**src/rtl/loader_pkg.sv**
```systemverilog
// loader_pkg: shared types and constants for the boot-time instruction loader.
//   state_t        - loader FSM states (LOAD, HOLD, RUN, ERROR)
//   BYTES_PER_WORD - bytes packed into each 32-bit instruction word
//   LANE_W         - width of the byte-lane index inside a word
package loader_pkg;

  localparam int unsigned BYTES_PER_WORD = 4;
  localparam int unsigned LANE_W         = $clog2(BYTES_PER_WORD);

  typedef enum logic [1:0] {
    LOAD,
    HOLD,
    RUN,
    ERROR
  } state_t;

endpackage

```
**src/rtl/inst_loader_byte_packer.sv**
```systemverilog
// byte_packer: assembles a little-endian byte stream into 32-bit words.
// Ports:
//   clk, rst    - clock, synchronous active-high reset (clears byte counter)
//   accept      - a byte handshake happens this cycle
//   data, last  - byte payload and end-of-image marker for the accepted byte
//   word_valid  - this handshake completes a word (combinational pulse)
//   word_last   - the completing byte carries last
//   short_last  - last arrived on lane 0..2 (partial final word)
//   word        - assembled word, valid alongside word_valid
module byte_packer
  import loader_pkg::*;
(
  input  logic        clk,
  input  logic        rst,
  input  logic        accept,
  input  logic [7:0]  data,
  input  logic        last,
  output logic        word_valid,
  output logic        word_last,
  output logic        short_last,
  output logic [31:0] word
);

  localparam logic [LANE_W-1:0] LAST_LANE = LANE_W'(BYTES_PER_WORD - 1);

  logic [LANE_W-1:0] byte_cnt;
  // Lower three lanes, shifted in from the top so byte 0 settles in [7:0].
  logic [23:0]       partial;

  always_ff @(posedge clk) begin
    if (rst) begin
      byte_cnt <= '0;
      partial  <= '0;
    end else if (accept) begin
      byte_cnt <= byte_cnt + 1'b1;
      if (byte_cnt != LAST_LANE) begin
        partial <= {data, partial[23:8]};
      end
    end
  end

  // The fourth byte is merged directly so the FSM can register the write on
  // the same edge as the completing handshake.
  always_comb begin
    word_valid = accept && (byte_cnt == LAST_LANE);
    word_last  = word_valid && last;
    short_last = accept && last && (byte_cnt != LAST_LANE);
    word       = {data, partial};
  end

endmodule

```
**src/rtl/inst_loader.sv**
```systemverilog
// inst_loader: boot-time loader that streams a byte image into the core's
// instruction memory, holds the core in reset while loading, then releases it.
// Ports:
//   clk, rst            - clock, synchronous active-high reset
//   s_valid/s_data/s_last/s_ready - byte stream handshake
//   imem_we/imem_addr/imem_wdata  - single-cycle instruction-memory write
//   cpu_rstn            - active-low reset to the core
//   done                - image loaded and core released
//   err                 - sticky load error (short final word, overflow, bad checksum)
// Build option: LOADER_CHECKSUM_EN - final word is a mod-2^32 checksum of the
//   preceding words; it is compared, never written.
module inst_loader
  import loader_pkg::*;
#(
  parameter int unsigned NUM_INSTS   = 512,
  parameter int unsigned ADDR_W      = 9,
  parameter int unsigned HOLD_CYCLES = 4
) (
  input  logic              clk,
  input  logic              rst,
  input  logic              s_valid,
  input  logic [7:0]        s_data,
  input  logic              s_last,
  output logic              s_ready,
  output logic              imem_we,
  output logic [ADDR_W-1:0] imem_addr,
  output logic [31:0]       imem_wdata,
  output logic              cpu_rstn,
  output logic              done,
  output logic              err
);

  localparam int unsigned       HOLD_W    = $clog2(HOLD_CYCLES + 1);
  localparam logic [HOLD_W-1:0] HOLD_LAST = HOLD_W'(HOLD_CYCLES - 1);
  localparam logic [ADDR_W:0]   FULL      = (ADDR_W + 1)'(NUM_INSTS);

  state_t            state;
  logic [ADDR_W:0]   word_cnt;
  logic [HOLD_W-1:0] hold_cnt;
  logic              accept;
  logic              word_valid;
  logic              word_last;
  logic              short_last;
  logic [31:0]       word;
`ifdef LOADER_CHECKSUM_EN
  logic [31:0]       sum;
`endif

  always_comb begin
    s_ready = (state == LOAD);
    accept  = s_valid && s_ready;
  end

  byte_packer u_packer (
    .clk        (clk),
    .rst        (rst),
    .accept     (accept),
    .data       (s_data),
    .last       (s_last),
    .word_valid (word_valid),
    .word_last  (word_last),
    .short_last (short_last),
    .word       (word)
  );

  always_ff @(posedge clk) begin
    if (rst) begin
      state      <= LOAD;
      word_cnt   <= '0;
      hold_cnt   <= '0;
      imem_we    <= 1'b0;
      imem_addr  <= '0;
      imem_wdata <= '0;
      cpu_rstn   <= 1'b0;
      done       <= 1'b0;
      err        <= 1'b0;
`ifdef LOADER_CHECKSUM_EN
      sum        <= '0;
`endif
    end else begin
      imem_we <= 1'b0;
      unique case (state)
        LOAD: begin
          if (accept) begin
`ifdef LOADER_CHECKSUM_EN
            // Checksum word is exempt from capacity, so a full memory still
            // accepts bytes; only a further non-final word overflows.
            if (short_last) begin
              state <= ERROR;
              err   <= 1'b1;
            end else if (word_last) begin
              if (word == sum) begin
                state    <= HOLD;
                hold_cnt <= '0;
              end else begin
                state <= ERROR;
                err   <= 1'b1;
              end
            end else if (word_valid) begin
              if (word_cnt == FULL) begin
                state <= ERROR;
                err   <= 1'b1;
              end else begin
                imem_we    <= 1'b1;
                imem_addr  <= word_cnt[ADDR_W-1:0];
                imem_wdata <= word;
                sum        <= sum + word;
                word_cnt   <= word_cnt + 1'b1;
              end
            end
`else
            if (word_cnt == FULL || short_last) begin
              state <= ERROR;
              err   <= 1'b1;
            end else if (word_valid) begin
              imem_we    <= 1'b1;
              imem_addr  <= word_cnt[ADDR_W-1:0];
              imem_wdata <= word;
              if (word_last) begin
                state    <= HOLD;
                hold_cnt <= '0;
              end else begin
                word_cnt <= word_cnt + 1'b1;
              end
            end
`endif
          end
        end
        HOLD: begin
          if (hold_cnt == HOLD_LAST) begin
            state    <= RUN;
            cpu_rstn <= 1'b1;
            done     <= 1'b1;
          end else begin
            hold_cnt <= hold_cnt + 1'b1;
          end
        end
        RUN: begin
        end
        ERROR: begin
        end
        default: begin
          state <= ERROR;
          err   <= 1'b1;
        end
      endcase
    end
  end

endmodule
```
**config.mk**
```make
export PLATFORM = asap7
export DESIGN_NAME = inst_loader
export DESIGN_NICKNAME = d
export VERILOG_FILES = /design/src/rtl/loader_pkg.sv /design/src/rtl/inst_loader_byte_packer.sv /design/src/rtl/inst_loader.sv
export SDC_FILE = /design/constraint.sdc
export NUM_CORES = 1
export LEC_CHECK = 0
export BUFFER_PORTS_ARGS = -buffer_cell BUFx2_ASAP7_75t_R
export CAP_MARGIN = 20
export CORE_ASPECT_RATIO = 0.8
export CORE_MARGIN = 1
export CORE_UTILIZATION = 46
export CORNER = WC
export CTS_BUF_LIST = BUFx8_ASAP7_75t_R
export DETAILED_ROUTE_END_ITERATION = 8
export PLACE_DENSITY = 0.67
export SYNTH_ARGS = -nofsm -noshare
export SYNTH_HDL_FRONTEND = slang
export SYNTH_SLANG_ARGS = --single-unit
```
**constraint.sdc**
```tcl
# times in ps, capacitances in fF
create_clock -name clk -period 543 [get_ports clk]
set_input_delay 108.6 -clock clk [delete_from_list [all_inputs] [get_ports clk]]
set_output_delay 108.6 -clock clk [all_outputs]
set_load 2 [all_outputs]
```
==> results of run 1 <==
==> worst max path at each step <==
stage,to
after floorplan,word_cnt[2]$_SDFFE_PP0P_
after global placement,imem_wdata[29]$_SDFFE_PP0P_
after detailed placement,imem_wdata[2]$_SDFFE_PP0P_
after CTS,imem_wdata[19]$_SDFFE_PP0P_
after global routing,imem_wdata[19]$_SDFFE_PP0P_
final,imem_wdata[24]$_SDFFE_PP0P_
==> stage by stage <==
step,hold WS [ps],util,worst slack [ps],instances,power (W)
CTS,73.8,0.453,53.1,533,0.000317
detailed placement,79.6,0.434,56.7,517,0.000212
floorplan,76.3,-,155,482,0.000216
global placement,78.1,0.434,59.8,517,0.000211
global route,72.6,0.453,29.9,533,0.000324
finish,74.0,0.453,55.8,533,0.000315
==> sequential cells by signal (all words and copies together), names as in the netlist <==
| register | cells |
|---|---|
| imem_wdata | 32 |
| u_packer.partial | 24 |
| word_cnt | 10 |
| imem_addr | 9 |
| hold_cnt | 3 |
| state | 2 |
| u_packer.byte_cnt | 2 |
| done | 1 |
| err | 1 |
| imem_we | 1 |
==> area by class of cell <==
| class | instances | share of cell area |
|---|---|---|
| Clock buffer | 11 | 0.0321 |
| Clock inverter | 5 | 0.0102 |
| Timing Repair Buffer | 64 | 0.0804 |
| Multi-Input combinational cell | 205 | 0.364 |
| Inverter | 87 | 0.0637 |
| Tap cell | 76 | 0.0369 |
| Sequential cell | 85 | 0.413 |
==> power groups by stage <==
stage / sequential, W / combinational, W / clock (W)
2_1_floorplan: 0.000168 / 0.0000483 / 0
3_3_place_gp: 0.000169 / 0.0000425 / 0
3_5_place_dp: 0.000169 / 0.0000427 / 0
4_1_cts: 0.000164 / 0.0000429 / 0.000110
5_1_grt: 0.000164 / 0.0000454 / 0.000114
6_report: 0.000164 / 0.0000429 / 0.000108
==> Yosys cell counts <==
master / count
AND2x2: 5
AND3x1: 7
AND4x1: 3
AND5x1: 1
AO211x2: 1
AO21x1: 27
AO221x1: 1
AO32x1: 1
AOI21x1: 5
BUFx2: 45
BUFx3: 10
BUFx4f: 1
BUFx5: 1
BUFx6f: 48
DFFHQNx1: 85
INVx1: 87
NAND2x1: 2
NAND3x2: 1
NOR2x1: 2
NOR2x2: 1
NOR3x1: 2
OA211x2: 70
OA221x2: 1
OA31x2: 1
OAI21x1: 8
OR2x2: 5
OR3x1: 49
OR4x1: 4
OR5x1: 4
XNOR2x2: 4
==> cells by family (layout without fill, tap and decap cells) <==
| logic type | count (synthesis) | in the layout | synth area share |
|---|---|---|---|
| DFF | 85 | 85 | 0.401 |
| buffers and inverters | 192 | 167 | 0.246 |
| AOI/OAI and AO/OA | 115 | 115 | 0.210 |
| and+or+nand+nor | 86 | 86 | 0.132 |
| xor gates and xnor gates | 4 | 4 | 0.0104 |
==> layer usage <==
layer / part of all wire / up-vias / GRT usage / wire [µm]
M7: 0 / - / 0 / 0
M6: 0 / 0 / 0 / 0
M5: 0.028 / 0 / 0.0180 / 27
M4: 0.098 / 30 / 0.0289 / 95
M3: 0.42 / 185 / 0.114 / 411
M2: 0.45 / 1941 / 0.160 / 438
M1: - / 1477 / - / -
==> flow_summary.yaml, run 1 <==
global_routing:
  grt_max_degree: 51
  grt.overflow.total: 0
  grt_pass1_wl_um: 1580
  grt_util_all_layers: 0.0651
  grt_pass1_vias: 3293
clocking:
  clk_pin_slew_ps: 26
  cts_sinks: 85
  cts_buffer_depth: 2
  cts_hold_buf: 0
  clkLatencyLatePin_ps: 77
  cts_buffers: 9
  cts.repair.resized: 0
  cts.htree.levels: 3
  cts_root_buffer: "BUFx8"
  cts_tree: "built"
  cts_setup_buffers: 0
drt:
  routed_wl_um: 973
  first_iter_violations: 142
  vias_per_cell: 6.82
  drtPass1Iterations: 4
  ant_nets: 0
  avgRoutedWirePerCell_um: 1.83
  num_vias: 3633
  drc: 0
sta:
  rsz0062_at_grt: "no"
  fin_crit_ps: 487
  period_share: 0.897
  tns_ps: 0
  hold_violations: 0
  maxSlewHeadroom: 0.252
  skew_ps: 4.63
  maxSlewViolCount: 0
  setup_violations: 0
  fmax_ghz: 2.05
  worst_slew_pin_slew_ps: 239
floorplan:
  die_x_um: 15.0
  initial_core_util: 0.467
  die-area_um2: 185
  core_um2: 132
  fp.dieH_um: 12.4
  io_pins: 58
  placement_rows: 38
layout:
  final_cell_mix: "INVx1 (86), DFFHQNx1 (85), OA211x2 (70)"
  stdcell_area_um2: 60.0
  fillCellCount: 670
  diodes: 0
  syn2layout_area_growth_pct: -2.90
  layout.cells.most_common: "INVx1"
  multi_input_area_um2: 21.8
  drive_above_1_share: 0.372
  nNetsFinal: 464
  regArea_um2: 24.8
worst_setup_path:
  regToRegEndpoint: "imem_wdata[24]$_SDFFE_PP0P_"
  cpPeakStageDelay_ps: 132
  reg2reg_setup_slack_ps: 56
  cp.buffers_inverters: 0
  path_class: "flip-flop to flip-flop"
  path_cells: "NAND3x2 -> OR2x2 -> NOR2x2 -> OA211x2"
  required_ps: 612
  crit_start: "state[1]$_SDFFE_PP0P_"
  reg2reg_depth: 4
  worstSetupEndpointType: "flip-flop"
  cp.arrival_ps: 556
  slowest_stage: "DFFHQNx1"
  path_max_fanout: 41
  crit_family: "simple AND/OR/NAND/NOR gates"
  reg2reg_from: "state[1]$_SDFFE_PP0P_"
  cp.depth: 4
  startpoint_type: "flip-flop"
synth:
  synth_area_per_cell_um2: 0.128
  yosys_warnings: 1
  netlist_area_um2: 61.8
  yosysUniqueCellTypes: 30
  synth_area_leader_cell: "DFFHQNx1"
  synth-seq-cells: 85
  netlist_instances: 482
  yosysSeqAreaShare: 0.401
  syn_nets: 494
  synth_top_area_share: 0.401
  ys_top_cells_by_area: "DFFHQNx1 (40%), OA211x2 (13%), BUFx6f (11%)"
power:
  ir_drop_mv: 1.61
  power_density_mw_per_mm2: 5260
  p_comb_frac: 0.136
  power_frac_seq: 0.520
  switching_share: 0.243
  netSwitchingPower_w: 0.0000767
  power.share.clock: 0.344
  internal-power_w: 0.000238
  p_leak_nw: 802
flow_run:
  maxCapViolCount: 0
hold_path:
  hp-start: "rst"
  hold_depth: 2
  min_delay_worst_endpoint: "err$_SDFFE_PP0P_"
  hold_class: "primary input to flip-flop"
placed_design:
  hpwl_um: 678
  dpl-instance-area_um2: 57.5
  gp_congestion: 0.524
  portBuffers: 57
outcome:
  outcome: "complete, no violations"
No activity file was read; power rests on OpenSTA's default activity.
==> run 2, diff against run 1 <==
PLACE_DENSITY = 0.68   (was 0.67)
SYNTH_HIERARCHICAL = 1   (was not set)
SYNTH_MINIMUM_KEEP_SIZE = 0   (was not set)
==> run 2 against run 1 <==
First-iteration DRC count is 51% lower. Critical path depth increased by 4. Global-route usage is 0.31 points higher. Clock skew up 0.31 ps. Cell count down 2.6%. Area after synthesis down 16%. Synthesized cell count is 17% lower. Critical path type unchanged.
==> flow_summary.yaml, run 2 <==
outcome:
  outcome: "complete, no violations"
drt:
  wl_m2_um: 397
  wl_m3_um: 346
  vias_per_cell: 6.34
  drc: 0
  drtPass1Iterations: 3
  route.m4.wl_um: 73
  ant_nets: 0
  num_vias: 3293
  first_iter_violations: 70
  routed_wl_um: 843
  avgRoutedWirePerCell_um: 1.62
synth:
  synth_area_leader_cell: "DFFHQNx1"
  synth-seq-cells: 85
  synth.most_common_cell: "DFFHQNx1"
  yosysUniqueCellTypes: 30
  ys_top_cells_by_area: "DFFHQNx1 (48%), OA21x2 (16%), AOI21x1 (6.5%)"
  synth_top_area_share: 0.477
  synth_area_per_cell_um2: 0.130
  netlist_area_um2: 52.0
  ys_top_cells_by_count: "DFFHQNx1 (85), OA21x2 (81), INVx1 (77), AOI21x1 (29), AO21x1 (26)"
  dominantRegCellSynth: "DFFHQNx1"
  synth_async_sr_flop_share: 0
  yosys_warnings: 33
  syn_nets: 411
  netlist_instances: 399
  yosysSeqAreaShare: 0.477
layout:
  drive_above_1_share: 0.410
  diodes: 0
  final_cell_mix: "DFFHQNx1 (85), OA21x2 (81), INVx1 (78)"
  top_regs: "imem_wdata: 32 flops, u_packer/partial: 24 flops, word_cnt: 10 flops"
  syn2layout_area_growth_pct: 12.6
  largest_reg_flops: 32
  finalNonFillerCells: 519
  nNetsFinal: 458
  layout.cells.most_common: "DFFHQNx1"
  largest_register: "imem_wdata"
global_routing:
  grt_util_all_layers: 0.0682
  grt.overflow.total: 0
  grt_max_degree: 39
  grt_pass1_wl_um: 1440
  grt_pass1_vias: 3156
power:
  finalPower_w: 0.000301
  p_leak_nw: 788
  power_density_mw_per_mm2: 5130
  ir_drop_mv: 2.00
floorplan:
  placement_rows: 34
  initial_core_util: 0.479
  fp.dieH_um: 11.5
  die-area_um2: 160
  die_x_um: 13.9
  io_pins: 58
  core_um2: 109
sta:
  skew_ps: 4.94
  maxSlewHeadroom: 0.365
  hold_violations: 0
  fmax_ghz: 2.00
  fin_crit_ps: 501
  worst_slew_pin_slew_ps: 203
  maxSlewViolCount: 0
  setup_violations: 0
  worst_hold_slack_ps: 77.7
  period_share: 0.923
  rsz0062_at_grt: "no"
clocking:
  cts_hold_buf: 0
  cts_buffer_depth: 2
  cts_sinks: 85
  cts.repair.resized: 0
  cts_root_buffer: "BUFx8"
  cts_setup_buffers: 0
  clk_pin_slew_ps: 24
  clkLatencyLatePin_ps: 77
  cts_buffers: 9
  cts.htree.levels: 3
  cts_tree: "built"
worst_setup_path:
  required_ps: 600
  startpoint_type: "flip-flop"
  crit_start: "state[0]$_SDFFE_PP0P_"
  path_class: "flip-flop to flip-flop"
  worstSetupEndpointType: "flip-flop"
  cp.arrival_ps: 558
  path_max_fanout: 15
  reg2reg_from: "state[0]$_SDFFE_PP0P_"
placed_design:
  portBuffers: 57
  hpwl_um: 600
  gp_congestion: 0.525
  dpl.cell_count: 503
hold_path:
  hp-start: "u_packer/partial[4]$_SDFFE_PP0P_"
  hold_class: "flip-flop to flip-flop"
flow_run:
  maxCapViolCount: 0
[run 2: logic make-up (layout without fill, tap and decap cells)]
logic type	Yosys count	after routing	share of synthesized area
AOI/OAI and AO/OA	146	146	0.294
xor gates and xnor gates	4	4	0.0123
buffers and inverters	112	164	0.122
DFF	85	85	0.477
and+or+nand+nor	52	52	0.0945
[run 2: critical path, cell delays in order (launching register included)]
cell	delay, ps
DFFHQNx1	96
AND3x1	50
BUFx2	52
OA21x2	42
AND2x2	54
OR3x1	41
BUFx2	63
OA21x2	48
OA21x2	32
[run 2: report_power, final]
group	internal, W	leakage, nW	switching [W]
clock	0.0000557	40.2	0.0000486
combinational	0.0000163	527	0.0000180
sequential	0.000156	221	0.00000499
total	0.000228	788	0.0000715
[run 2: stage by stage]
step / utilization / setup TNS (ps) / worst slack (ps) / instance area, µm²
finish: 0.539 / 0 / 42.0 / 58.6
global route: 0.539 / 0 / 18.8 / 58.6
CTS: 0.539 / 0 / 41.7 / 58.6
detailed placement: 0.519 / 0 / 5.13 / 56.3
global placement: 0.519 / 0 / 11.6 / 56.3
floorplan: - / -3.51 / -3.51 / 52.1
[run 2: per-layer routing]
metal	track usage	part of all wire
M2	0.168	0.47
M3	0.115	0.41
M4	0.0346	0.087
M5	0.0199	0.031
M6	0	0
M7	0	0
[run 2: cell type report]
| cell class | instances | area (µm²) |
|---|---|---|
| Fill cell | 589 | 50.0 |
| Sequential cell | 85 | 24.8 |
| Multi-Input combinational cell | 202 | 20.9 |
| Timing Repair Buffer | 69 | 5.18 |
| Inverter | 79 | 3.48 |
| Tap cell | 68 | 1.98 |
| Clock buffer | 11 | 1.92 |
| Clock inverter | 5 | 0.306 |
[run 2: path summary, 6_finish.rpt]
path                            cells past startpoint  slack (ps)                                to
worst max-delay path                                8          42       imem_wdata[28]$_SDFFE_PP0P_
worst min-delay path                                1          78  u_packer/partial[4]$_SDFFE_PP0P_
worst max register to register                      8          42       imem_wdata[28]$_SDFFE_PP0P_
worst min register to register                      1          78  u_packer/partial[4]$_SDFFE_PP0P_
==> run 3, diff against run 2 <==
GPL_TIMING_DRIVEN = 0   (was not set)
==> run 3 against run 2 <==
Worst setup slack got worse by 22 ps. Die area is the same. Highest routed layer unchanged. Largest power group unchanged. Critical path type unchanged. Sequential power is essentially flat.
==> flow_summary.yaml, run 3 (synthesis gave the netlist of run 2 again) <==
layout:
  regArea_um2: 24.8
  largest_register: "imem_wdata"
  top_regs: "imem_wdata: 32 flops, u_packer/partial: 24 flops, word_cnt: 10 flops"
  multi_input_area_um2: 21.0
  fillCellCount: 587
  diodes: 0
  syn2layout_area_growth_pct: 18.2
  layout.cells.most_common: "BUFx2"
  nNetsFinal: 488
  stdcell_area_um2: 61.5
  final_cell_mix: "BUFx2 (88), DFFHQNx1 (85), OA21x2 (81)"
  largest_reg_flops: 32
  drive_above_1_share: 0.449
sta:
  fmax_ghz: 1.91
  fin_crit_ps: 523
  tns_ps: 0
  maxSlewViolCount: 0
  period_share: 0.964
  skew_ps: 5.54
  hold_violations: 0
  maxSlewHeadroom: 0.673
  rsz0062_at_grt: "no"
  worst_slew_pin_slew_ps: 105
  setup_violations: 0
drt:
  drtPass1Iterations: 3
  ant_nets: 0
  vias_per_cell: 6.22
  avgRoutedWirePerCell_um: 1.63
  first_iter_violations: 37
  drc: 0
  num_vias: 3416
  routed_wl_um: 894
placed_design:
  gp_congestion: 0.524
  hpwl_um: 664
  dpl-instance-area_um2: 58.3
  portBuffers: 57
clocking:
  cts_tree: "built"
  clkLatencyLatePin_ps: 78
  cts_root_buffer: "BUFx8"
  clk_pin_slew_ps: 26
  cts_sinks: 85
  cts_hold_buf: 0
  cts_buffers: 9
  cts.htree.levels: 3
  cts_buffer_depth: 2
outcome:
  outcome: "complete, no violations"
worst_setup_path:
  reg2reg_depth: 10
  required_ps: 605
  cp.buffers_inverters: 3
  cp.depth: 10
  slowest_stage: "OR4x2"
  worstSetupEndpointType: "flip-flop"
  crit_family: "simple AND/OR/NAND/NOR gates"
  path_cells: "AND3x1 -> BUFx6f -> AND3x1 -> BUFx3 -> NAND2x1 -> OR5x1 -> OR4x2 -> OAI21x1 -> OA211x2 -> BUFx6f"
  cp.arrival_ps: 585
  startpoint_type: "flip-flop"
  cpPeakStageDelay_ps: 86
  path_max_fanout: 6
  path_class: "flip-flop to flip-flop"
global_routing:
  grt_use_m2: 0.169
  top_usage_layer: "M2"
  grt.overflow.total: 0
  grt_pass1_wl_um: 1470
  grt_util_all_layers: 0.0706
  grtUsagem4: 0.0334
  grt_max_degree: 16
  gr-usage-m3: 0.122
  grt_pass1_vias: 3231
floorplan:
  placement_rows: 34
  io_pins: 58
  fp.dieH_um: 11.5
  die_x_um: 13.9
  die-area_um2: 160
  core_um2: 109
  initial_core_util: 0.479
power:
  p_leak_nw: 842
  ir_drop_mv: 1.71
  power_density_mw_per_mm2: 4960
hold_path:
  hold_depth: 1
  hold_class: "flip-flop to flip-flop"
flow_run:
  maxCapViolCount: 0
## run 3: cell types whose count changed in the layout (fill, tap and decap cells not counted), moves of 2 or more
cell,previous run,this run
BUFx2,67,88
BUFx6f,2,6
BUFx3,0,3
INVx2,5,2
BUFx8,11,9
INVx3,0,2
## run 3: cell type report
class / instances / share of cell area
clock inverters: 7 / 0.0133
clock buffers: 9 / 0.0256
inverters: 79 / 0.0567
flip-flops and latches: 85 / 0.403
plain buffers: 33 / 0.0484
multi-input cells: 202 / 0.342
repair buffers: 66 / 0.0783
well taps: 68 / 0.0323
## run 3: worst register-to-register path, stage delays in order, from the launching register on
cell      delay [ps]
DFFHQNx1          81
AND3x1            44
BUFx6f            30
AND3x1            36
BUFx3             34
NAND2x1           20
OR5x1             86
OR4x2             86
OAI21x1           23
OA211x2           45
BUFx6f            23
## run 3: worst paths after layout
path                                                       start                                to  slack, ps
worst min-delay path            u_packer/partial[2]$_SDFFE_PP0P_  u_packer/partial[2]$_SDFFE_PP0P_         78
worst max register to register             state[0]$_SDFFE_PP0P_          word_cnt[8]$_SDFFE_PP0P_         20
worst max-delay path                       state[0]$_SDFFE_PP0P_          word_cnt[8]$_SDFFE_PP0P_         20
worst min register to register  u_packer/partial[2]$_SDFFE_PP0P_  u_packer/partial[2]$_SDFFE_PP0P_         78
## run 3: per-stage QoR
step | setup slack (ps) | hold slack [ps] | power [W] | cells | utilization
after floorplan | -3.51 | 75.5 | 0.000198 | 399 | -
after global placement | -49.0 | 77.4 | 0.000205 | 524 | 0.537
after detailed placement | -51.0 | 78.4 | 0.000205 | 524 | 0.537
after CTS | 13.5 | 78.8 | 0.000306 | 542 | 0.561
after global routing | 3.26 | 81.0 | 0.000313 | 549 | 0.566
final | 19.8 | 77.9 | 0.000305 | 549 | 0.566
## run 3: metal layers
layer / routed length (µm) / vias up
M7: 0 / -
M6: 0 / 0
M5: 28 / 0
M4: 80 / 41
M3: 377 / 147
M2: 408 / 1792
M1: - / 1436
## run 3: power by group
part / leakage, nW / internal (W) / switching (W) / total, W
sequential: 221 / 0.000156 / 0.00000492 / 0.000161
clock: 39.4 / 0.0000494 / 0.0000545 / 0.000104
combinational: 582 / 0.0000198 / 0.0000195 / 0.0000398
## run 3: what timing repair did
item,CTS,global route
hold endpoints to repair,0,0
pin swaps,0,2
setup buffers,2,7
endpoints found under the setup margin,11,10
resized for setup,1,1
